This design was run with a modified .lib file in place of the original IHP SG13G2 PDK's. Gate delays, capacitances and power were changed (see the excerpt below), so these are not the results of the original IHP SG13G2. The PDK's .lef, .gds and wire RC files are unchanged.

[config.mk]
export PLATFORM = ihp-sg13g2
export DESIGN_NAME = game_tick_scheduler
export DESIGN_NICKNAME = d
export VERILOG_FILES = /design/src/rtl/game_tick_scheduler_pkg.sv /design/src/rtl/game_tick_scheduler_step_divider.sv /design/src/rtl/game_tick_scheduler.sv
export SDC_FILE = /design/constraint.sdc
export NUM_CORES = 1
export LEC_CHECK = 0
export BUFFER_PORTS_ARGS = -buffer_cell sg13g2_buf_4
export CELL_PAD_IN_SITES_DETAIL_PLACEMENT = 1
export CELL_PAD_IN_SITES_GLOBAL_PLACEMENT = 2
export CORE_UTILIZATION = 31
export DETAILED_ROUTE_END_ITERATION = 8
export LIB_FILES = /design/modified/sg13g2_stdcell_typ_1p20V_25C.lib
export PLACE_DENSITY = 0.83
export SLEW_MARGIN = 5
export SYNTH_ARGS = -nofsm -noshare
export SYNTH_HDL_FRONTEND = slang
export SYNTH_HIERARCHICAL = 1
export SYNTH_SLANG_ARGS = --single-unit
[constraint.sdc]
create_clock -name iClk -period 1.1 [get_ports iClk]
set_input_delay 0.055 -clock iClk [delete_from_list [all_inputs] [get_ports iClk]]
set_output_delay 0.055 -clock iClk [all_outputs]
set_load 0.02 [all_outputs]
[src/rtl/game_tick_scheduler_pkg.sv]
// Shared phase encoding and constants for the SpacyBird tick scheduler.
// Also holds the constant-comparator score-to-level helper.
package game_tick_scheduler_pkg;

  localparam int STATE_W = 3;

  typedef enum logic [STATE_W-1:0] {
    IDLE      = 3'd0,
    COUNTDOWN = 3'd1,
    RUN       = 3'd2,
    PAUSE     = 3'd3,
    OVER      = 3'd4
  } phase_t;

  localparam logic [1:0] COUNT_START = 2'd3;

  // Counts thresholds k*step (k = 1..levels-1) met by the score; unrolls to comparators.
  function automatic int scoreLevel(logic [7:0] score, int levels, int step);
    int lvl;
    lvl = 0;
    for (int k = 1; k < levels; k++) begin
      if (int'(score) >= k * step) lvl++;
    end
    return lvl;
  endfunction

endpackage

[src/rtl/game_tick_scheduler_step_divider.sv]
// Pipe step divider: pulses on every (LEVELS-level)th tick, starting with the first.
// Latency 1 cycle from tick to step; hold freezes the count, clear restarts the phase.
module step_divider #(
  parameter int LEVELS = 4,
  parameter int LW     = $clog2(LEVELS)
) (
  input  logic          iClk,
  input  logic          iRst,
  input  logic          iTick,
  input  logic          iHold,
  input  logic          iClear,
  input  logic [LW-1:0] iLevel,
  output logic          oStep
);

  logic [LW-1:0] divCnt;
  logic [LW-1:0] maxCnt;

  assign maxCnt = LW'(LEVELS - 1) - iLevel;

  // ">=" rather than "==" so a count stranded above a freshly lowered maximum still wraps.
  always_ff @(posedge iClk or negedge iRst) begin
    if (!iRst) begin
      divCnt <= '0;
      oStep  <= 1'b0;
    end else if (iClear) begin
      divCnt <= '0;
      oStep  <= 1'b0;
    end else if (iTick && !iHold) begin
      oStep  <= (divCnt == '0);
      divCnt <= (divCnt >= maxCnt) ? '0 : divCnt + LW'(1);
    end else begin
      oStep  <= 1'b0;
    end
  end

endmodule

[src/rtl/game_tick_scheduler.sv]
// Game phase sequencer: countdown, run/pause/over, frame-synced bird and pipe strobes.
// Strobes and round reset appear 1 cycle after the causing input; no backpressure.
module game_tick_scheduler
  import game_tick_scheduler_pkg::*;
#(
  parameter int CNT_FRAMES = 60,
  parameter int LEVELS     = 4,
  parameter int SCORE_STEP = 5
) (
  input  logic                      iClk,
  input  logic                      iRst,
  input  logic                      iFrameSync,
  input  logic                      iStart,
  input  logic                      iPause,
  input  logic                      iBirdDead,
  input  logic [7:0]                iScore,
  output logic [2:0]                oState,
  output logic                      oRoundRst,
  output logic                      oPipeStep,
  output logic                      oBirdStep,
  output logic [$clog2(LEVELS)-1:0] oLevel,
  output logic [1:0]                oCountdown,
  output logic                      oGameOver
);

  localparam int LW = $clog2(LEVELS);
  localparam int FW = (CNT_FRAMES > 1) ? $clog2(CNT_FRAMES) : 1;

  phase_t        state, nextState;
  logic [FW-1:0] frameCnt, frameNext;
  logic [1:0]    countNext;
  logic [LW-1:0] levelNext;
  logic          roundRstNext, birdStepNext, gameOverNext;
  logic          startEv, runTick, frameLast;
  int            lvlCand;

  assign startEv   = iStart && (state == IDLE || state == OVER);
  assign runTick   = (state == RUN) && iFrameSync && !iBirdDead && !iPause;
  assign frameLast = (frameCnt == FW'(CNT_FRAMES - 1));
  assign oState    = state;

  always_ff @(posedge iClk or negedge iRst) begin
    if (!iRst) state <= IDLE;
    else       state <= nextState;
  end

  always_comb begin
    nextState = state;
    case (state)
      IDLE, OVER: if (iStart) nextState = COUNTDOWN;
      COUNTDOWN:  if (iFrameSync && frameLast && oCountdown == 2'd1) nextState = RUN;
      RUN: begin
        if (iBirdDead)   nextState = OVER;
        else if (iPause) nextState = PAUSE;
      end
      PAUSE: begin
        if (iBirdDead)   nextState = OVER;
        else if (iPause) nextState = RUN;
      end
      default: nextState = IDLE;
    endcase
  end

  always_comb begin
    frameNext    = frameCnt;
    countNext    = oCountdown;
    levelNext    = oLevel;
    lvlCand      = scoreLevel(iScore, LEVELS, SCORE_STEP);
    roundRstNext = startEv;
    birdStepNext = runTick;
    gameOverNext = (nextState == OVER);
    if (startEv) begin
      frameNext = '0;
      countNext = COUNT_START;
      levelNext = '0;
    end else if (state == COUNTDOWN && iFrameSync) begin
      frameNext = frameLast ? '0 : frameCnt + FW'(1);
      if (frameLast) countNext = oCountdown - 2'd1;
    end
    // Level only ratchets upward within a round.
    if (runTick && lvlCand > int'(oLevel)) levelNext = LW'(lvlCand);
  end

  always_ff @(posedge iClk or negedge iRst) begin
    if (!iRst) begin
      frameCnt   <= '0;
      oCountdown <= '0;
      oLevel     <= '0;
      oRoundRst  <= 1'b0;
      oBirdStep  <= 1'b0;
      oGameOver  <= 1'b0;
    end else begin
      frameCnt   <= frameNext;
      oCountdown <= countNext;
      oLevel     <= levelNext;
      oRoundRst  <= roundRstNext;
      oBirdStep  <= birdStepNext;
      oGameOver  <= gameOverNext;
    end
  end

  step_divider #(.LEVELS(LEVELS)) uDivider (
    .iClk   (iClk),
    .iRst   (iRst),
    .iTick  (runTick),
    .iHold  (state != RUN),
    .iClear (startEv),
    .iLevel (oLevel),
    .oStep  (oPipeStep)
  );

endmodule

[ihp-sg13g2_excerpts/config.mk]
# Excerpt of ihp-sg13g2/config.mk
# A value set with ?= is a default, which the design's own settings replace.
export DONT_USE_CELLS += \
sg13g2_lgcp_1 \
sg13g2_sighold \
sg13g2_slgcp_1 \
sg13g2_dfrbp_2
export IO_PLACER_V ?= Metal2
export IO_PLACER_H ?= Metal3
export MIN_ROUTING_LAYER    ?= Metal2
export MAX_ROUTING_LAYER    ?= Metal5
[ihp-sg13g2_excerpts/tech.lef]
# Excerpt of ihp-sg13g2/lef/sg13g2_tech.lef
LAYER Metal2
  TYPE ROUTING ;
  DIRECTION VERTICAL ;
  PITCH 0.48 ;
  WIDTH 0.20 ;
END Metal2
LAYER Metal3
  TYPE ROUTING ;
  DIRECTION HORIZONTAL ;
  PITCH 0.42 ;
  WIDTH 0.20 ;
END Metal3
LAYER Metal4
  TYPE ROUTING ;
  DIRECTION VERTICAL ;
  PITCH 0.48 ;
  WIDTH 0.20 ;
END Metal4
LAYER Metal5
  TYPE ROUTING ;
  DIRECTION HORIZONTAL ;
  PITCH 0.42 ;
  WIDTH 0.20 ;
END Metal5
# Excerpt of ihp-sg13g2/lef/sg13g2_stdcell.lef
SITE CoreSite
  CLASS CORE ;
  SIZE 0.48 BY 3.78 ;
END CoreSite
[ihp-sg13g2_excerpts/setRC.tcl]
# Excerpt of ihp-sg13g2/setRC.tcl
# kohm/um and pF/um, for estimates until the routed wires are extracted.
set_layer_rc -layer Metal2 -resistance 2.53519E-03 -capacitance 1.69121E-04
set_layer_rc -layer Metal3 -resistance 1.54329E-03 -capacitance 1.82832E-04
set_layer_rc -layer Metal4 -resistance 6.31424E-04 -capacitance 1.66454E-04
set_layer_rc -layer Metal5 -resistance 6.84051E-04 -capacitance 8.57431E-05
set_wire_rc -signal -resistance 2.07259E-03 -capacitance 1.73072E-04
set_wire_rc -clock -resistance 2.48603E-03 -capacitance 1.44812E-04
[ihp-sg13g2_excerpts/modified/cells.lib]
/* modified .lib (not the original values) */
/* An excerpt, not the whole library; the values are the modified ones that the flow read. Cells:
   for some kinds of gate, the type with the most total area after synthesis of the first run. Some
   cells of the worst setup path after layout of the first run are included. Some of that path's
   arcs have their delay table, with only the index points near the path's slews and loads. Of an
   arc's conditions, only those that set its delay on the path are kept. The other tables are
   samples, cut to their first index points. Other cells, attributes and tables are omitted. */
/* /design/modified/sg13g2_stdcell_typ_1p20V_25C.lib (modified) */
library (sg13g2_stdcell_typ_1p20V_25C) {
  delay_model : table_lookup;
  capacitive_load_unit (1,pf);
  leakage_power_unit : "1pW";
  time_unit : "1ns";
  voltage_unit : "1V";
  input_threshold_pct_fall : 50;
  input_threshold_pct_rise : 50;
  nom_voltage : 1.2;
  output_threshold_pct_fall : 50;
  output_threshold_pct_rise : 50;
  slew_lower_threshold_pct_fall : 20;
  slew_lower_threshold_pct_rise : 20;
  slew_upper_threshold_pct_fall : 80;
  slew_upper_threshold_pct_rise : 80;
  power_lut_template (POWER_7x7ds1) {
    variable_1 : input_transition_time;
    variable_2 : total_output_net_capacitance;
  }
  lu_table_template (TIMING_DELAY_7x7ds1) {
    variable_1 : input_net_transition;
    variable_2 : total_output_net_capacitance;
  }
  power_lut_template (passive_POWER_7x1ds1) {
    variable_1 : input_transition_time;
  }
  cell (sg13g2_a21oi_1) {
    area : 9.072;
    cell_leakage_power : 232.388;
    pin (Y) {
      direction : "output";
      function : "!((A1*A2)+B1)";
      timing () {
        related_pin : "A1";
        timing_sense : negative_unate;
        timing_type : combinational;
        cell_rise (TIMING_DELAY_7x7ds1) {
          index_1 ("0.0186, 0.0966, 0.174");
          index_2 ("0.001, 0.0234");
          values ( \
            "0.0497248, 0.189425", \
            "0.0770067, 0.223832", \
            "0.0919408, 0.252759" \
          );
        }
      }
      internal_power () {
        related_pin : "B1";
        rise_power (POWER_7x7ds1) {
          index_1 ("0.0186, 0.0966, 0.174");
          index_2 ("0.001, 0.0234");
          values ( \
            "0.00414499, 0.004972", \
            "0.00403512, 0.00451202", \
            "0.00431975, 0.00437053" \
          );
        }
      }
    }
    pin (A1) {
      direction : "input";
      capacitance : 0.00346601;
    }
    pin (A2) {
      direction : "input";
      capacitance : 0.00350691;
    }
    pin (B1) {
      direction : "input";
      capacitance : 0.00331003;
    }
  }
  cell (sg13g2_and2_1) {
    area : 9.072;
    cell_leakage_power : 299.99;
    pin (X) {
      direction : "output";
      function : "(A*B)";
      timing () {
        related_pin : "A";
        timing_sense : positive_unate;
        timing_type : combinational;
        cell_rise (TIMING_DELAY_7x7ds1) {
          index_1 ("0.0186, 0.0966");
          index_2 ("0.001, 0.0234, 0.039");
          values ( \
            "0.0550269, 0.112118, 0.148392", \
            "0.0817444, 0.139643, 0.175854" \
          );
        }
      }
    }
    pin (A) {
      direction : "input";
      capacitance : 0.0029748;
    }
    pin (B) {
      direction : "input";
      capacitance : 0.00296726;
    }
  }
  cell (sg13g2_buf_1) {
    area : 7.2576;
    cell_leakage_power : 158.856;
    pin (X) {
      direction : "output";
      function : "A";
      timing () {
        related_pin : "A";
        timing_sense : positive_unate;
        timing_type : combinational;
        cell_rise (TIMING_DELAY_7x7ds1) {
          index_1 ("0.0966, 0.174, 0.3294, 0.6408");
          index_2 ("0.001, 0.0234, 0.039");
          values ( \
            "0.107037, 0.192504, 0.248809", \
            "0.133887, 0.220305, 0.276502", \
            "0.171451, 0.261488, 0.31758", \
            "0.221952, 0.32122, 0.376831" \
          );
        }
      }
    }
    pin (A) {
      direction : "input";
      capacitance : 0.00301031;
    }
  }
  cell (sg13g2_dfrbpq_1) {
    area : 48.9888;
    cell_leakage_power : 1143.56;
    pin (Q) {
      direction : "output";
      function : "IQ";
    }
    pin (CLK) {
      direction : "input";
      capacitance : 0.00310204;
      internal_power () {
        rise_power (passive_POWER_7x1ds1) {
          index_1 ("0.0186, 0.0966, 0.174");
          values ( \
            "0.0154655, 0.0149247, 0.0149617" \
          );
        }
      }
    }
    pin (D) {
      direction : "input";
      capacitance : 0.00158997;
    }
    pin (RESET_B) {
      direction : "input";
      capacitance : 0.00569706;
    }
    ff (IQ,IQN) {
      clear : "RESET_B'";
      clocked_on : "CLK";
      next_state : "D";
    }
  }
  cell (sg13g2_dfrbpq_2) {
    area : 50.8032;
    pin (Q) {
      direction : "output";
      function : "IQ";
      timing () {
        related_pin : "CLK";
        timing_sense : non_unate;
        timing_type : rising_edge;
        cell_rise (TIMING_DELAY_7x7ds1) {
          index_1 ("0.0186, 0.0966");
          index_2 ("0.001, 0.0468, 0.078");
          values ( \
            "0.175853, 0.251207, 0.296944", \
            "0.215279, 0.290624, 0.336327" \
          );
        }
      }
    }
    pin (CLK) {
      direction : "input";
      capacitance : 0.00311255;
    }
    pin (D) {
      direction : "input";
      capacitance : 0.00159407;
    }
    pin (RESET_B) {
      direction : "input";
      capacitance : 0.00574641;
    }
    ff (IQ,IQN) {
      clear : "RESET_B'";
      clocked_on : "CLK";
      next_state : "D";
    }
  }
  cell (sg13g2_inv_1) {
    area : 5.4432;
    cell_leakage_power : 98.915;
    pin (Y) {
      direction : "output";
      function : "!(A)";
      timing () {
        related_pin : "A";
        timing_sense : negative_unate;
        timing_type : combinational;
        cell_rise (TIMING_DELAY_7x7ds1) {
          index_1 ("0.0186, 0.0966, 0.174");
          index_2 ("0.001, 0.0234, 0.039");
          values ( \
            "0.0185082, 0.0764072, 0.115323", \
            "0.0358501, 0.114641, 0.155108", \
            "0.0445134, 0.144927, 0.190113" \
          );
        }
      }
    }
    pin (A) {
      direction : "input";
      capacitance : 0.00321154;
    }
  }
  cell (sg13g2_mux2_1) {
    area : 18.144;
    cell_leakage_power : 554.263;
    pin (X) {
      direction : "output";
      function : "(!S*A0)+(S*A1)";
      timing () {
        related_pin : "A0";
        timing_sense : positive_unate;
        timing_type : combinational;
        cell_rise (TIMING_DELAY_7x7ds1) {
          index_1 ("0.0186, 0.0966, 0.174");
          index_2 ("0.001, 0.0234");
          values ( \
            "0.104979, 0.198819", \
            "0.152169, 0.246451", \
            "0.184282, 0.27975" \
          );
        }
      }
    }
    pin (A0) {
      direction : "input";
      capacitance : 0.0040318;
    }
    pin (A1) {
      direction : "input";
      capacitance : 0.00418268;
    }
    pin (S) {
      direction : "input";
      capacitance : 0.00732295;
    }
  }
  cell (sg13g2_nand2_1) {
    area : 7.2576;
    cell_leakage_power : 96.6823;
    pin (Y) {
      direction : "output";
      function : "!(A*B)";
      timing () {
        related_pin : "A";
        timing_sense : negative_unate;
        timing_type : combinational;
        cell_fall (TIMING_DELAY_7x7ds1) {
          index_1 ("0.0186, 0.0966");
          index_2 ("0.001, 0.0234");
          values ( \
            "0.0280388, 0.115452", \
            "0.049226, 0.154007" \
          );
        }
      }
    }
    pin (A) {
      direction : "input";
      capacitance : 0.0031168;
    }
    pin (B) {
      direction : "input";
      capacitance : 0.00321637;
    }
  }
  cell (sg13g2_nand4_1) {
    area : 10.8864;
    pin (Y) {
      direction : "output";
      function : "!(A*B*C*D)";
      timing () {
        related_pin : "D";
        timing_sense : negative_unate;
        timing_type : combinational;
        cell_fall (TIMING_DELAY_7x7ds1) {
          index_1 ("0.0186, 0.0966");
          index_2 ("0.001, 0.0234");
          values ( \
            "0.0771494, 0.242628", \
            "0.101178, 0.269686" \
          );
        }
      }
    }
    pin (A) {
      direction : "input";
      capacitance : 0.00310071;
    }
    pin (B) {
      direction : "input";
      capacitance : 0.00325117;
    }
    pin (C) {
      direction : "input";
      capacitance : 0.0032714;
    }
    pin (D) {
      direction : "input";
      capacitance : 0.00323929;
    }
  }
  cell (sg13g2_nor2_1) {
    area : 7.2576;
    cell_leakage_power : 144.287;
    pin (Y) {
      direction : "output";
      function : "!(A+B)";
    }
    pin (A) {
      direction : "input";
      capacitance : 0.00383126;
    }
    pin (B) {
      direction : "input";
      capacitance : 0.00367802;
    }
  }
  cell (sg13g2_nor4_2) {
    area : 21.7728;
    pin (Y) {
      direction : "output";
      function : "!(A+B+C+D)";
      timing () {
        related_pin : "B";
        timing_sense : negative_unate;
        timing_type : combinational;
        cell_rise (TIMING_DELAY_7x7ds1) {
          index_1 ("0.0966, 0.174, 0.3294");
          index_2 ("0.001, 0.0468");
          values ( \
            "0.144949, 0.448699", \
            "0.163112, 0.472056", \
            "0.188139, 0.516348" \
          );
        }
      }
    }
    pin (A) {
      direction : "input";
      capacitance : 0.00725619;
    }
    pin (B) {
      direction : "input";
      capacitance : 0.00720362;
    }
    pin (C) {
      direction : "input";
      capacitance : 0.0071468;
    }
    pin (D) {
      direction : "input";
      capacitance : 0.0069728;
    }
  }
  cell (sg13g2_o21ai_1) {
    area : 9.072;
    cell_leakage_power : 159.566;
    pin (Y) {
      direction : "output";
      function : "!((A1+A2)*B1)";
      timing () {
        related_pin : "A1";
        timing_sense : negative_unate;
        timing_type : combinational;
        cell_rise (TIMING_DELAY_7x7ds1) {
          index_1 ("0.0186, 0.0966, 0.174");
          index_2 ("0.001, 0.0234, 0.039");
          values ( \
            "0.082215, 0.275061, 0.40711", \
            "0.117278, 0.314919, 0.447317", \
            "0.140077, 0.349031, 0.481913" \
          );
        }
      }
      internal_power () {
        related_pin : "B1";
        rise_power (POWER_7x7ds1) {
          index_1 ("0.0186, 0.0966");
          index_2 ("0.001, 0.0234, 0.039");
          values ( \
            "0.00234755, 0.00305944, 0.00304888", \
            "0.00213496, 0.00273227, 0.00278629" \
          );
        }
      }
    }
    pin (A1) {
      direction : "input";
      capacitance : 0.00340527;
    }
    pin (A2) {
      direction : "input";
      capacitance : 0.00337401;
    }
    pin (B1) {
      direction : "input";
      capacitance : 0.00324173;
    }
  }
  cell (sg13g2_or4_1) {
    area : 14.5152;
    cell_leakage_power : 142.725;
    pin (X) {
      direction : "output";
      function : "(A+B+C+D)";
      timing () {
        related_pin : "A";
        timing_sense : positive_unate;
        timing_type : combinational;
        cell_rise (TIMING_DELAY_7x7ds1) {
          index_1 ("0.0186, 0.0966, 0.174");
          index_2 ("0.001, 0.0234, 0.039");
          values ( \
            "0.0655235, 0.133075, 0.175935", \
            "0.107311, 0.174714, 0.217588", \
            "0.136187, 0.204788, 0.247506" \
          );
        }
      }
    }
    pin (A) {
      direction : "input";
      capacitance : 0.00297603;
    }
    pin (B) {
      direction : "input";
      capacitance : 0.00287172;
    }
    pin (C) {
      direction : "input";
      capacitance : 0.00283405;
    }
    pin (D) {
      direction : "input";
      capacitance : 0.00273963;
    }
  }
  cell (sg13g2_xnor2_1) {
    area : 14.5152;
    cell_leakage_power : 438.226;
    pin (Y) {
      direction : "output";
      function : "!(A^B)";
      timing () {
        related_pin : "B";
        timing_sense : positive_unate;
        timing_type : combinational;
        when : "A";
        cell_rise (TIMING_DELAY_7x7ds1) {
          index_1 ("0.0186, 0.0966, 0.174");
          index_2 ("0.001, 0.0234");
          values ( \
            "0.0544575, 0.107917", \
            "0.0802648, 0.13493", \
            "0.0973432, 0.152723" \
          );
        }
      }
    }
    pin (A) {
      direction : "input";
      capacitance : 0.0053407;
    }
    pin (B) {
      direction : "input";
      capacitance : 0.00483389;
    }
  }
}
(results with the modified .lib)
## Word level (Yosys, flattened, before mapping)

Cells that the tools add are included.

| storage, ports and cells | value |
|---|---|
| register bits after elaboration | 19 |
| bits of input ports | 14 |
| logic and storage cells | 72 |

| operators by class | value |
|---|---|
| add/subtract/negate cells | 6 |
| magnitude comparators | 5 |
| equality and inequality tests | 8 |
| multiplexer cells | 23 |
| reduce and logical (&&, ||, !) cells | 21 |

Operators with widths:

| cell | count |
|---|---|
| 32-bit by 2-bit adder with 32-bit output, second input constant | 1 |
| 32-bit by 3-bit greater-than comparator with 1-bit output | 1 |
| 32-bit 2-to-1 mux | 1 |
| 2-bit 2-to-1 mux | 9 |
| 3-bit 2-to-1 mux | 6 |
| 6-bit 2-to-1 mux | 3 |
| 8-bit by 4-bit >= comparator with 1-bit output, second input constant | 2 |
| 3-bit one-hot mux with 4 select lines | 1 |
| 1-bit logical AND | 9 |
| 8-bit by 3-bit >= comparator with 1-bit output, second input constant | 1 |
| 2-bit nonzero test | 4 |
| 6-bit by 1-bit adder with 6-bit output, second input constant | 1 |
| 3-bit by 2-bit == test with 1-bit output, second input constant | 2 |
| 3-bit == test, second input constant | 2 |
| 6-bit == test, second input constant | 1 |
| 3-bit by 1-bit == test with 1-bit output, second input constant | 1 |
| 1-bit zero test | 3 |
| 3-bit zero test | 1 |
| 1-bit 2-to-1 mux | 3 |
| 3-bit by 2-bit != test with 1-bit output, second input constant | 1 |
| 1-bit by 1-bit adder with 2-bit output, second input constant | 1 |
| 2-bit by 1-bit adder with 2-bit output, second input constant | 1 |
| 2-bit by 1-bit == test with 1-bit output, second input constant | 1 |
| 2-bit >= comparator | 1 |
| 6 further kinds | 6 |

## Longest topological paths before layout

Gate-level depths: netlist of the first run.

| depth | value |
|---|---|
| word-level depth | 9 |
| depth in mapped cells | 6 |

## Cells and area by module

Netlist of the first run, hierarchy kept.

By module, submodules not included:

| module | instances | cells an instance | area an instance (sq um) | seq. area each (sq um) |
|---|---|---|---|---|
| game_tick_scheduler | 1 | 93 | 1498.6 | 734.8 |
| step_divider | 1 | 15 | 268.5 | 147.0 |

## Worst setup path before layout of the first run

No wires, ideal clock.

| timing | value |
|---|---|
| kind | reg2reg |
| from | register state[1], in the netlist oState[1] |
| to | register uDivider.divCnt[1] |
| library setup time | 0.133 ns |
| data arrival time | 1.031 ns |
| required time | 0.967 ns |
| setup slack | -0.064 ns |
| cell stages (with the launch flop) | 7 |
| path buffers | 0 |
| clock period less this slack | 1.164 ns |
| cells stage by stage | dfrbpq_1 nor2b_2 nand4_1 inv_1 nand2b_2 or4_1 a21oi_1 |

| on the way | value |
|---|---|
| longest elaborated chain between the ends | 6 |

Ends and longest elaborated chain:

| what | RTL line | source |
|---|---|---|
| start, declared | game_tick_scheduler.sv:29 | `phase_t state, nextState;` |
| start signal, assigned | game_tick_scheduler.sv:44 | `else state <= nextState;` |
| 3-bit by 2-bit == test with 1-bit output | game_tick_scheduler.sv:38 | `assign runTick = (state == RUN) && iFrameSync && !iBirdDead && !iPause;` |
| 1-bit logical AND (3 in a row) | game_tick_scheduler.sv:38 |  |
| net birdStepNext | game_tick_scheduler.sv:33 | `logic roundRstNext, birdStepNext, gameOverNext;` |
| 1-bit logical AND | game_tick_scheduler_step_divider.sv:29 | `end else if (iTick && !iHold) begin` |
| 2-bit nonzero test (no source line) | - |  |
| end signal, assigned | game_tick_scheduler_step_divider.sv:31 | `divCnt <= (divCnt >= maxCnt) ? '0 : divCnt + LW'(1);` |
| end, declared | game_tick_scheduler_step_divider.sv:16 | `logic [LW-1:0] divCnt;` |

The timed path passes the listed nets, and every way through them passes these cells.
A chain may end at the register's enable or synchronous reset.

## Final worst setup path of the first run

| timing | value |
|---|---|
| from | register frameCnt[4] |
| to | register oCountdown[0] |

| on the way | value |
|---|---|
| longest elaborated chain between the ends | 3 |

Ends and longest elaborated chain:

| what | RTL line | source |
|---|---|---|
| start, declared | game_tick_scheduler.sv:30 | `logic [FW-1:0] frameCnt, frameNext;` |
| start signal, assigned | game_tick_scheduler.sv:93 | `frameCnt <= frameNext;` |
| 6-bit == test | game_tick_scheduler.sv:39 | `assign frameLast = (frameCnt == FW'(CNT_FRAMES - 1));` |
| 2-bit nonzero test (no source line) | - |  |
| 2-bit AND reduction (no source line) | - |  |
| end signal, assigned | game_tick_scheduler.sv:94 | `oCountdown <= countNext;` |
| end, declared | game_tick_scheduler.sv:22 | `output logic [1:0] oCountdown,` |

No other way between the ends.

## The excerpt's cells in the synthesized netlist of the first run

Cells by type:

| cell type | count | total area (sq um) |
|---|---|---|
| dfrbpq_1 | 18 | 881.8 |
| a21oi_1 | 8 | 72.6 |
| o21ai_1 | 7 | 63.5 |
| nor2_1 | 8 | 58.1 |
| or4_1 | 4 | 58.1 |
| inv_1 | 9 | 49.0 |
| nand2_1 | 6 | 43.5 |
| nor4_2 | 2 | 43.5 |
| nand4_1 | 3 | 32.7 |
| xnor2_1 | 2 | 29.0 |
| and2_1 | 3 | 27.2 |
| mux2_1 | 1 | 18.1 |
| buf_1 | 1 | 7.3 |
| other types (17) | 36 | 382.7 |
| all cells | 108 | 1767.1 |

## Slew, load and delay along the final worst setup path of the first run

With extracted wires. A load is pins plus wire; the timer also models wire resistance, so a delay can differ from the table's value at that load.

| launch | value |
|---|---|
| kind | reg2reg |
| launch clock arrival | 0.2638 ns |

Arcs:

| cell type | arc | edge in and out | input wire delay (ns) | input slew (ns) | fanout | load capacitance (pF) | cell delay (ns) |
|---|---|---|---|---|---|---|---|
| dfrbpq_2 | CLK->Q | rise->rise | 0.0000 | 0.0620 | 4 | 0.0156 | 0.2217 |
| nand4_1 | D->Y | rise->fall | 0.0002 | 0.0468 | 3 | 0.0165 | 0.2007 |
| nor4_2 | B->Y | fall->rise | 0.0002 | 0.1947 | 3 | 0.0136 | 0.2520 |
| buf_1 | A->X | rise->rise | 0.0001 | 0.2018 | 1 | 0.0072 | 0.1648 |
| xnor2_1 | B->Y | rise->rise | 0.0001 | 0.0568 | 1 | 0.0043 | 0.0750 |
| nand2_1 | A->Y | rise->fall | 0.0000 | 0.0566 | 1 | 0.0031 | 0.0474 |

| end of the path | value |
|---|---|
| data arrival time | 1.2259 ns |
| required time | 1.2514 ns |
| setup slack | 0.0255 ns |

(results with the modified .lib)
==> flow_summary.ini, run 1 <==
[power]
power_leakage_nw = 408.7
seq_power_share = 0.640
ir_worst_vdd_v = 0.005809
power_density_mw_per_mm2 = 953.1
intPower_mw = 1.903
pwr-share-clk = 0.234
pwr-share-comb = 0.126
switchingPower_mw = 0.3463
switching_share = 0.1539

[routing]
dr.first_iter.drc_count = 34
wirelength_um = 3744
post_drt_wl_per_cell_um = 24.15
detail_route.first_pass.iterations = 4
vias_per_cell = 5.903
ant_nets = 0
num_vias = 915
route.detailed.drc = 0

[placed_design]
hpwl_um = 2892
pre_cts_slack_ns = -0.02347
gp_congestion = 0.4787
placed_cell_area_mm2 = 0.002177
place_inst = 139
port_buffers = 24

[finish]
design_area_mm2 = 0.002361
nets = 168
drive_gt1_frac = 0.3161
n_antenna_cell = 0
layout.cells.non_filler = 155
area_growth_pct = 33.57
nFillCells = 386

[timing]
maxSlewViolCount = 0
fin_worst_skew_ns = 0.01129
timing.final.hold_violations = 0
relSlewSlack = 0.8779
drv_fanout = 0
fmax_mhz = 930.6
rsz0062_at_grt = true
fin_crit_ns = 1.075
worst_pin_slew_ns = 0.3063
setup_viol = 0
period_share = 0.9768
fin_tns_setup_ns = 0
layout_setup_ws_ns = 0.02547

[synthesis]
yosys.area.top_type = dfrbpq_1
synth_most_common_cell = dfrbpq_1
synth_seq_area_share = 0.4990
netlist_area_mm2 = 0.001767
synth_seq_cells = 18
synth_top_cell_area_share = 0.4990
yosysUniqueCellTypes = 30
synthTopCellsByCount = dfrbpq_1, inv_1, a21oi_1, nor2_1, o21ai_1
synth_flop_cell = dfrbpq_1
syn_area_per_cell_um2 = 16.36
synthCells = 108
synth.area.top_cells = dfrbpq_1, a21oi_1, o21ai_1
syn_nets = 122
yosysWarnings = 4

[grt]
grt_overflow_total = 0
grt_pass1_wl_um = 5904
antenna_found_initial = 0
grt_pass1_vias = 975
gr-usage-all-layers = 0.04386
grt_max_degree = 9

[floorplan]
num_rows = 19
die_x_um = 110.5
die_height_um = 110.5
core_mm2 = 0.005378
pin_count = 25
nWellTaps = 0
start_util = 0.3286
die_area_mm2 = 0.01221

[flow_run]
max_cap_viol_count = 0

[clocking]
cts_inserted_buffers = 5
htreeDepth = 2
cts_tree = done
cts.path.max_buffers = 2
clk_latency_ns = 0.26
clk_pin_slew_ns = 0.06
clock-sinks = 18
root_buffer = buf_4
cts_hold_buf = 0

[critical_path]
cp-start-kind = flip-flop
critPathMaxFanout = 4
worstSetupPathType = reg -> reg
worstPathCellList = nand4_1, nor4_2, buf_1, xnor2_1, nand2_1
crit_arrival_ns = 1.23
critPathRequiredTime_ns = 1.25
cp_slowest_stage_delay_ns = 0.25
critPathBufInv = 1
critical_path.endpoint_type = flip-flop
slowest_stage = nor4_2
cpLargestDelayFamily = simple AND/OR/NAND/NOR gates

[min_path]
worstHoldPathType = in -> async

[status]
outcome = finished, final reports clean
cell type report:
class / count / area (um2) / area share
clock buffers: 6 / 79.83 / 0.03382
clock inverters: 2 / 10.89 / 0.004612
inverters: 9 / 48.99 / 0.02075
multi-input cells: 80 / 851.0 / 0.3605
flip-flops and latches: 18 / 894.5 / 0.3789
repair buffers: 40 / 475.4 / 0.2014
power groups by stage:
stage	clock network (mW)	registers, mW	logic [mW]
floorplan	0	1.44	0.159
global placement	0	1.45	0.259
detailed placement	0	1.45	0.269
CTS	0.533	1.43	0.268
global route	0.564	1.45	0.306
finish	0.526	1.44	0.283
per-stage QoR:
step | utilization | power, mW | hold WS, ns
after floorplan | - | 1.596 | 0.1569
after global placement | 0.4049 | 1.706 | 0.2861
after detailed placement | 0.4049 | 1.716 | 0.2895
after CTS | 0.4261 | 2.229 | 0.008783
after global routing | 0.4389 | 2.319 | 0.0008113
final | 0.4389 | 2.250 | 0.01519
what timing repair did:
action                     4_1_cts  5_1_grt
gates cloned                     0        0
setup endpoints to repair        2        9
resized for setup                0       10
pin swaps                        1        7
setup buffers                    3        5
metal layers:
metal | track usage | up-vias | wire length, um
Metal5 | 0 | - | 0
Metal4 | 0.001182 | 0 | 68
Metal3 | 0.06865 | 8 | 1534
Metal2 | 0.1112 | 418 | 2140
Metal1 | - | 489 | -
cell families after synthesis:
logic type / after synthesis / share of synthesized area
AO/OA/AOI/OAI: 21 / 0.1180
flip-flops: 18 / 0.4990
multiplexers: 1 / 0.01027
XOR/XNOR: 3 / 0.02464
AND/OR/NAND/NOR: 55 / 0.3162
buffers and inverters: 10 / 0.03183
worst paths after layout:
kind	end	cells past startpoint	slack, ns	startpoint
setup / recovery	oCountdown[0]	5	0.03	frameCnt[4]
hold / removal	frameCnt[4]	1	0.02	iRst
setup reg to reg	oCountdown[0]	5	0.03	frameCnt[4]
hold reg to reg	oState[1]	1	0.32	oGameOver
max in group asynchronous	oLevel[1]	2	0.69	iRst
min in group iClk	oGameOver	3	0.02	iBirdDead
state kept, by name, summed over array words and instances (netlist names):
name and flops:
oBirdStep 1, oRoundRst 1, frameCnt 6, uDivider/divCnt 2, oLevel 2, oCountdown 2
uDivider/oStep 1, oGameOver 1, oState 2
layout by cell type (no fill, tap or decap):
master / instances
a21o_1: 2
a21oi_1: 7
a21oi_2: 1
a221oi_1: 1
a22oi_1: 3
and2_1: 3
and3_1: 1
buf_1: 14
buf_2: 2
buf_4: 30
dfrbpq_1: 11
dfrbpq_2: 7
inv_1: 11
mux2_1: 1
nand2_1: 5
nand2_2: 2
nand2b_1: 4
nand2b_2: 1
nand3_1: 2
nand3b_1: 2
nand4_1: 3
nor2_1: 8
nor2b_1: 4
nor2b_2: 1
nor3_1: 6
nor4_1: 2
nor4_2: 3
o21ai_1: 7
or2_1: 1
or2_2: 2
or3_1: 1
or4_1: 4
xnor2_1: 2
xor2_1: 1
Power figures use the tool's default switching activity.
==> run 2: changes to the inputs <==
Settings changed: CORE_UTILIZATION 31 to 37, MAX_ROUTING_LAYER set to Metal4, PLACE_DENSITY 0.83 to 0.92.
Clock period 1.1 ns to 1.3 ns, I/O delays scaled along.
(results with the modified .lib)
==> run 2 against run 1 <==
Net effect:
- worst hold slack gained 0.019 ns
- clock power is 45% lower
- total power decreased by 24%
- non-clock buffer count fell by 13
- critical path depth down 1
- critical endpoint is now oCountdown[1]
- largest power group unchanged
==> flow_summary.ini, run 2 (synthesis results as in run 1) <==
[status]
outcome = finished, final reports clean

[critical_path]
critPathRequiredTime_ns = 1.43
worstPathCellList = nand4_1, nor4_2, a21oi_1, o21ai_1
cp-start-kind = flip-flop
crit_arrival_ns = 1.32
critical_path.endpoint_type = flip-flop
critPathBufInv = 0
rrSetupSlack_ns = 0.11
critPathMaxFanout = 5
cp_slowest_stage_delay_ns = 0.28
worstSetupPathType = reg -> reg
cpLargestDelayFamily = simple AND/OR/NAND/NOR gates
slowest_stage = nor4_2

[routing]
vias_per_cell = 6.142
dr.first_iter.drc_count = 30
wirelength_um = 3497
route.detailed.drc = 0
ant_nets = 0
post_drt_wl_per_cell_um = 24.80
detail_route.first_pass.iterations = 4
num_vias = 866

[finish]
register_area_um2 = 883.6
largest_reg_flops = 6
final_cell_mix = buf_4, dfrbpq_1, inv_1
nets = 155
n_antenna_cell = 0
nFillCells = 306
layout.cells.non_filler = 141
multi_input_area_um2 = 829.2
area_growth_pct = 23.82
top_register = frameCnt
mostFrequentLayoutCell = buf_4
drive_gt1_frac = 0.2553

[grt]
metal3_usage = 0.07270
grt_use_metal2 = 0.1258
top_usage_layer = Metal2
gr-usage-all-layers = 0.06683
grt_pass1_vias = 910
grt_pass1_wl_um = 5608
grt_max_degree = 9
grt.metal4_usage = 0
grt_overflow_total = 0
antenna_found_initial = 0

[timing]
maxSlewViolCount = 0
fin_tns_setup_ns = 0
fmax_mhz = 838.6
timing.final.hold_violations = 0
fin_worst_skew_ns = 0.01885
relSlewSlack = 0.8985
drv_fanout = 0
worst_pin_slew_ns = 0.2544
fin_crit_ns = 1.192
rsz0062_at_grt = false
period_share = 0.9173
setup_viol = 0

[clocking]
cts.path.max_buffers = 2
clock-sinks = 18
root_buffer = buf_2
clk_latency_ns = 0.27
cts_inserted_buffers = 5
cts_tree = done
clk_pin_slew_ns = 0.09
post-cts-setup-buffers = 0
cts_hold_buf = 0
htreeDepth = 2

[flow_run]
max_cap_viol_count = 0

[power]
power_density_mw_per_mm2 = 782.6
power_leakage_nw = 297.7
ir_worst_vdd_v = 0.004607

[min_path]
worstHoldPathType = in -> reg

[placed_design]
hpwl_um = 2824
place_inst = 134
port_buffers = 24
gp_congestion = 0.6031

[floorplan]
num_rows = 17
die_height_um = 104.1
pin_count = 25
start_util = 0.4007
nWellTaps = 0
die_x_um = 104.1
die_area_mm2 = 0.01084
core_mm2 = 0.004411
## run 2: changes by cell type in the layout (fill, tap and decap cells not counted), moves of 3 or more
cell / delta
dfrbpq_2: -6
buf_2: +3
dfrbpq_1: +6
buf_4: -6
buf_1: -11
## run 2: final timing paths
check,start,end,cells past startpoint
worst min-delay path,iFrameSync,oBirdStep,3
worst max-delay path,frameCnt[3],oCountdown[1],4
worst min register to register,uDivider/divCnt[0],uDivider/oStep,1
worst max register to register,frameCnt[3],oCountdown[1],4
max in group asynchronous,iRst,uDivider/divCnt[0],2
min in group asynchronous,iRst,frameCnt[3],1
## run 2: final cells by class
type                       instances  area share
sequential                        18      0.4038
multi-input combinational         80      0.3789
timing repair buffer              27      0.1692
inverter                           9     0.02239
clock buffer                       5     0.02073
clock inverter                     2    0.004975
## run 2: repair_timing
action	4_1_cts	5_1_grt
endpoints found under the hold margin	0	0
endpoints found under the setup margin	0	3
resized for setup	0	1
## run 2: metrics by stage
stage	hold slack [ns]	utilization	setup slack [ns]	cell area (um2)	total power [mW]
global placement	0.3242	0.4829	0.1284	2130	1.438
CTS	0.02592	0.4957	0.05112	2186	1.721
detailed placement	0.3291	0.4829	0.06676	2130	1.448
global route	0.01586	0.4961	0.001991	2188	1.768
finish	0.03402	0.4961	0.1075	2188	1.712
floorplan	0.1669	-	0.1362	1767	1.351
## run 2: worst min-delay path, stage by stage
cell     delay [ns]
buf_4          0.08
nand4_1        0.06
inv_1          0.06
## run 2: power breakdown
| part | switching [mW] | internal, mW |
|---|---|---|
| registers | 0.0526 | 1.15 |
| clock network | 0.137 | 0.152 |
| logic | 0.0862 | 0.134 |
| total | 0.276 | 1.44 |
## run 2: layer usage
metal,wire length [um],vias up
Metal1,-,460
Metal2,2057,399
Metal5,0,-
Metal3,1409,7
Metal4,30,0
==> run 3: changes to the inputs <==
Settings changed: CELL_PAD_IN_SITES_DETAIL_PLACEMENT 1 to not set, CELL_PAD_IN_SITES_GLOBAL_PLACEMENT 2 to not set, PLACE_DENSITY 0.92 to 0.66.
Clock period 1.3 ns to 1.4 ns, I/O delays scaled along.
(results with the modified .lib)
==> run 3 against run 2 <==
Net effect:
- die area did not move
- register-to-register slack improved by 0.05 ns
- clock skew fell by 0.011 ns
- critical path type unchanged
==> flow_summary.ini, run 3 (synthesis results as in run 1) <==
[status]
outcome = finished, final reports clean

[critical_path]
r2r_start = oState[1]
rrSetupSlack_ns = 0.16
cp-start-kind = flip-flop
reg2reg_depth = 6
r2r_end = uDivider/divCnt[1]
crit_arrival_ns = 1.39
worstSetupPathType = reg -> reg
critPathRequiredTime_ns = 1.55
critical_path.endpoint_type = flip-flop
critPathMaxFanout = 8

[min_path]
worstHoldPathType = in -> reg
hold_start = iStart
hold_end = oGameOver
min_path_cells = 4

[finish]
area_growth_pct = 26.49
nets = 158
largest_reg_flops = 6
design_area_mm2 = 0.002235
mostFrequentLayoutCell = buf_4
nFillCells = 260
drive_gt1_frac = 0.2431
n_antenna_cell = 0
fin_util = 0.5068
layout.cells.non_filler = 144
top_register = frameCnt
final_cell_mix = buf_4, dfrbpq_1, inv_1

[routing]
wl_metal3_um = 1288
ant_nets = 0
wl_metal4_um = 90
wirelength_um = 3249
dr.first_iter.drc_count = 52
wirelength_metal2_um = 1869
num_vias = 871
vias_per_cell = 6.049
route.detailed.drc = 0
detail_route.first_pass.iterations = 4
post_drt_wl_per_cell_um = 22.56

[placed_design]
place_inst = 134
placed_cell_area_mm2 = 0.002130
pre_cts_slack_ns = 0.2022
hpwl_um = 2537
port_buffers = 24
gp_congestion = 0.6294

[timing]
worst_pin_slew_ns = 0.3038
rsz0062_at_grt = false
maxSlewViolCount = 0
fin_worst_skew_ns = 0.008271
period_share = 0.8871
fin_tns_setup_ns = 0
layout_setup_ws_ns = 0.1581
timing.final.hold_violations = 0
drv_fanout = 0
setup_viol = 0
relSlewSlack = 0.8788
whs_ns = 0.04492
fmax_mhz = 805.2
fin_crit_ns = 1.242

[floorplan]
die_area_mm2 = 0.01084
nWellTaps = 0
die_height_um = 104.1
pin_count = 25
num_rows = 17
die_x_um = 104.1
start_util = 0.4007
core_mm2 = 0.004411

[grt]
grt_pass1_wl_um = 5608
grt_overflow_total = 0
grt_max_degree = 9
grt_pass1_vias = 929
antenna_found_initial = 0
gr-usage-all-layers = 0.06696

[clocking]
cts_resized = 0
cts_tree = done
clock-sinks = 18
htreeDepth = 2
post-cts-setup-buffers = 0
cts_inserted_buffers = 5
cts.path.max_buffers = 2
clk_latency_ns = 0.28
clk_pin_slew_ns = 0.08
root_buffer = buf_2
cts_hold_buf = 0

[power]
power_mw = 1.598
power_density_mw_per_mm2 = 714.8
power_leakage_nw = 323.8
ir_worst_vdd_v = 0.006184

[flow_run]
max_cap_viol_count = 0
## run 3: final cells by class
| class | count | area [um2] | share of cell area |
|---|---|---|---|
| clock inverters | 2 | 10.89 | 0.004870 |
| multi-input cells | 80 | 829.2 | 0.3709 |
| clock buffers | 5 | 45.36 | 0.02029 |
| inverters | 9 | 48.99 | 0.02192 |
| flip-flops and latches | 18 | 881.8 | 0.3945 |
| repair buffers | 30 | 419.1 | 0.1875 |
## run 3: worst max-delay path by stage
stage / start / endpoint / slack, ns / cells past startpoint
finish: oState[1] / uDivider/divCnt[1] / 0.16 / 6
CTS: oState[1] / uDivider/divCnt[1] / 0.16 / 6
global route: oState[1] / uDivider/divCnt[1] / 0.02 / 6
floorplan: oState[1] / uDivider/divCnt[1] / 0.24 / 6
global placement: oState[1] / uDivider/divCnt[1] / 0.24 / 6
detailed placement: oState[1] / uDivider/divCnt[1] / 0.20 / 6
## run 3: routing by layer
| metal | GRT usage | vias up | share of wire |
|---|---|---|---|
| Metal5 | - | - | 0 |
| Metal2 | 0.1271 | 385 | 0.58 |
| Metal1 | - | 472 | - |
| Metal3 | 0.07203 | 14 | 0.40 |
| Metal4 | 0 | 0 | 0.028 |
## run 3: worst max-delay path, stage by stage, from the launching register on
cell	delay, ns
dfrbpq_1	0.30
nor2b_2	0.20
nand4_1	0.19
inv_1	0.09
nand2b_2	0.08
or4_1	0.17
a21oi_1	0.07
## run 3: power breakdown
group	switching (mW)	internal [mW]
Combinational	0.0792	0.133
Sequential	0.0479	1.07
Clock	0.129	0.140
Total	0.256	1.34
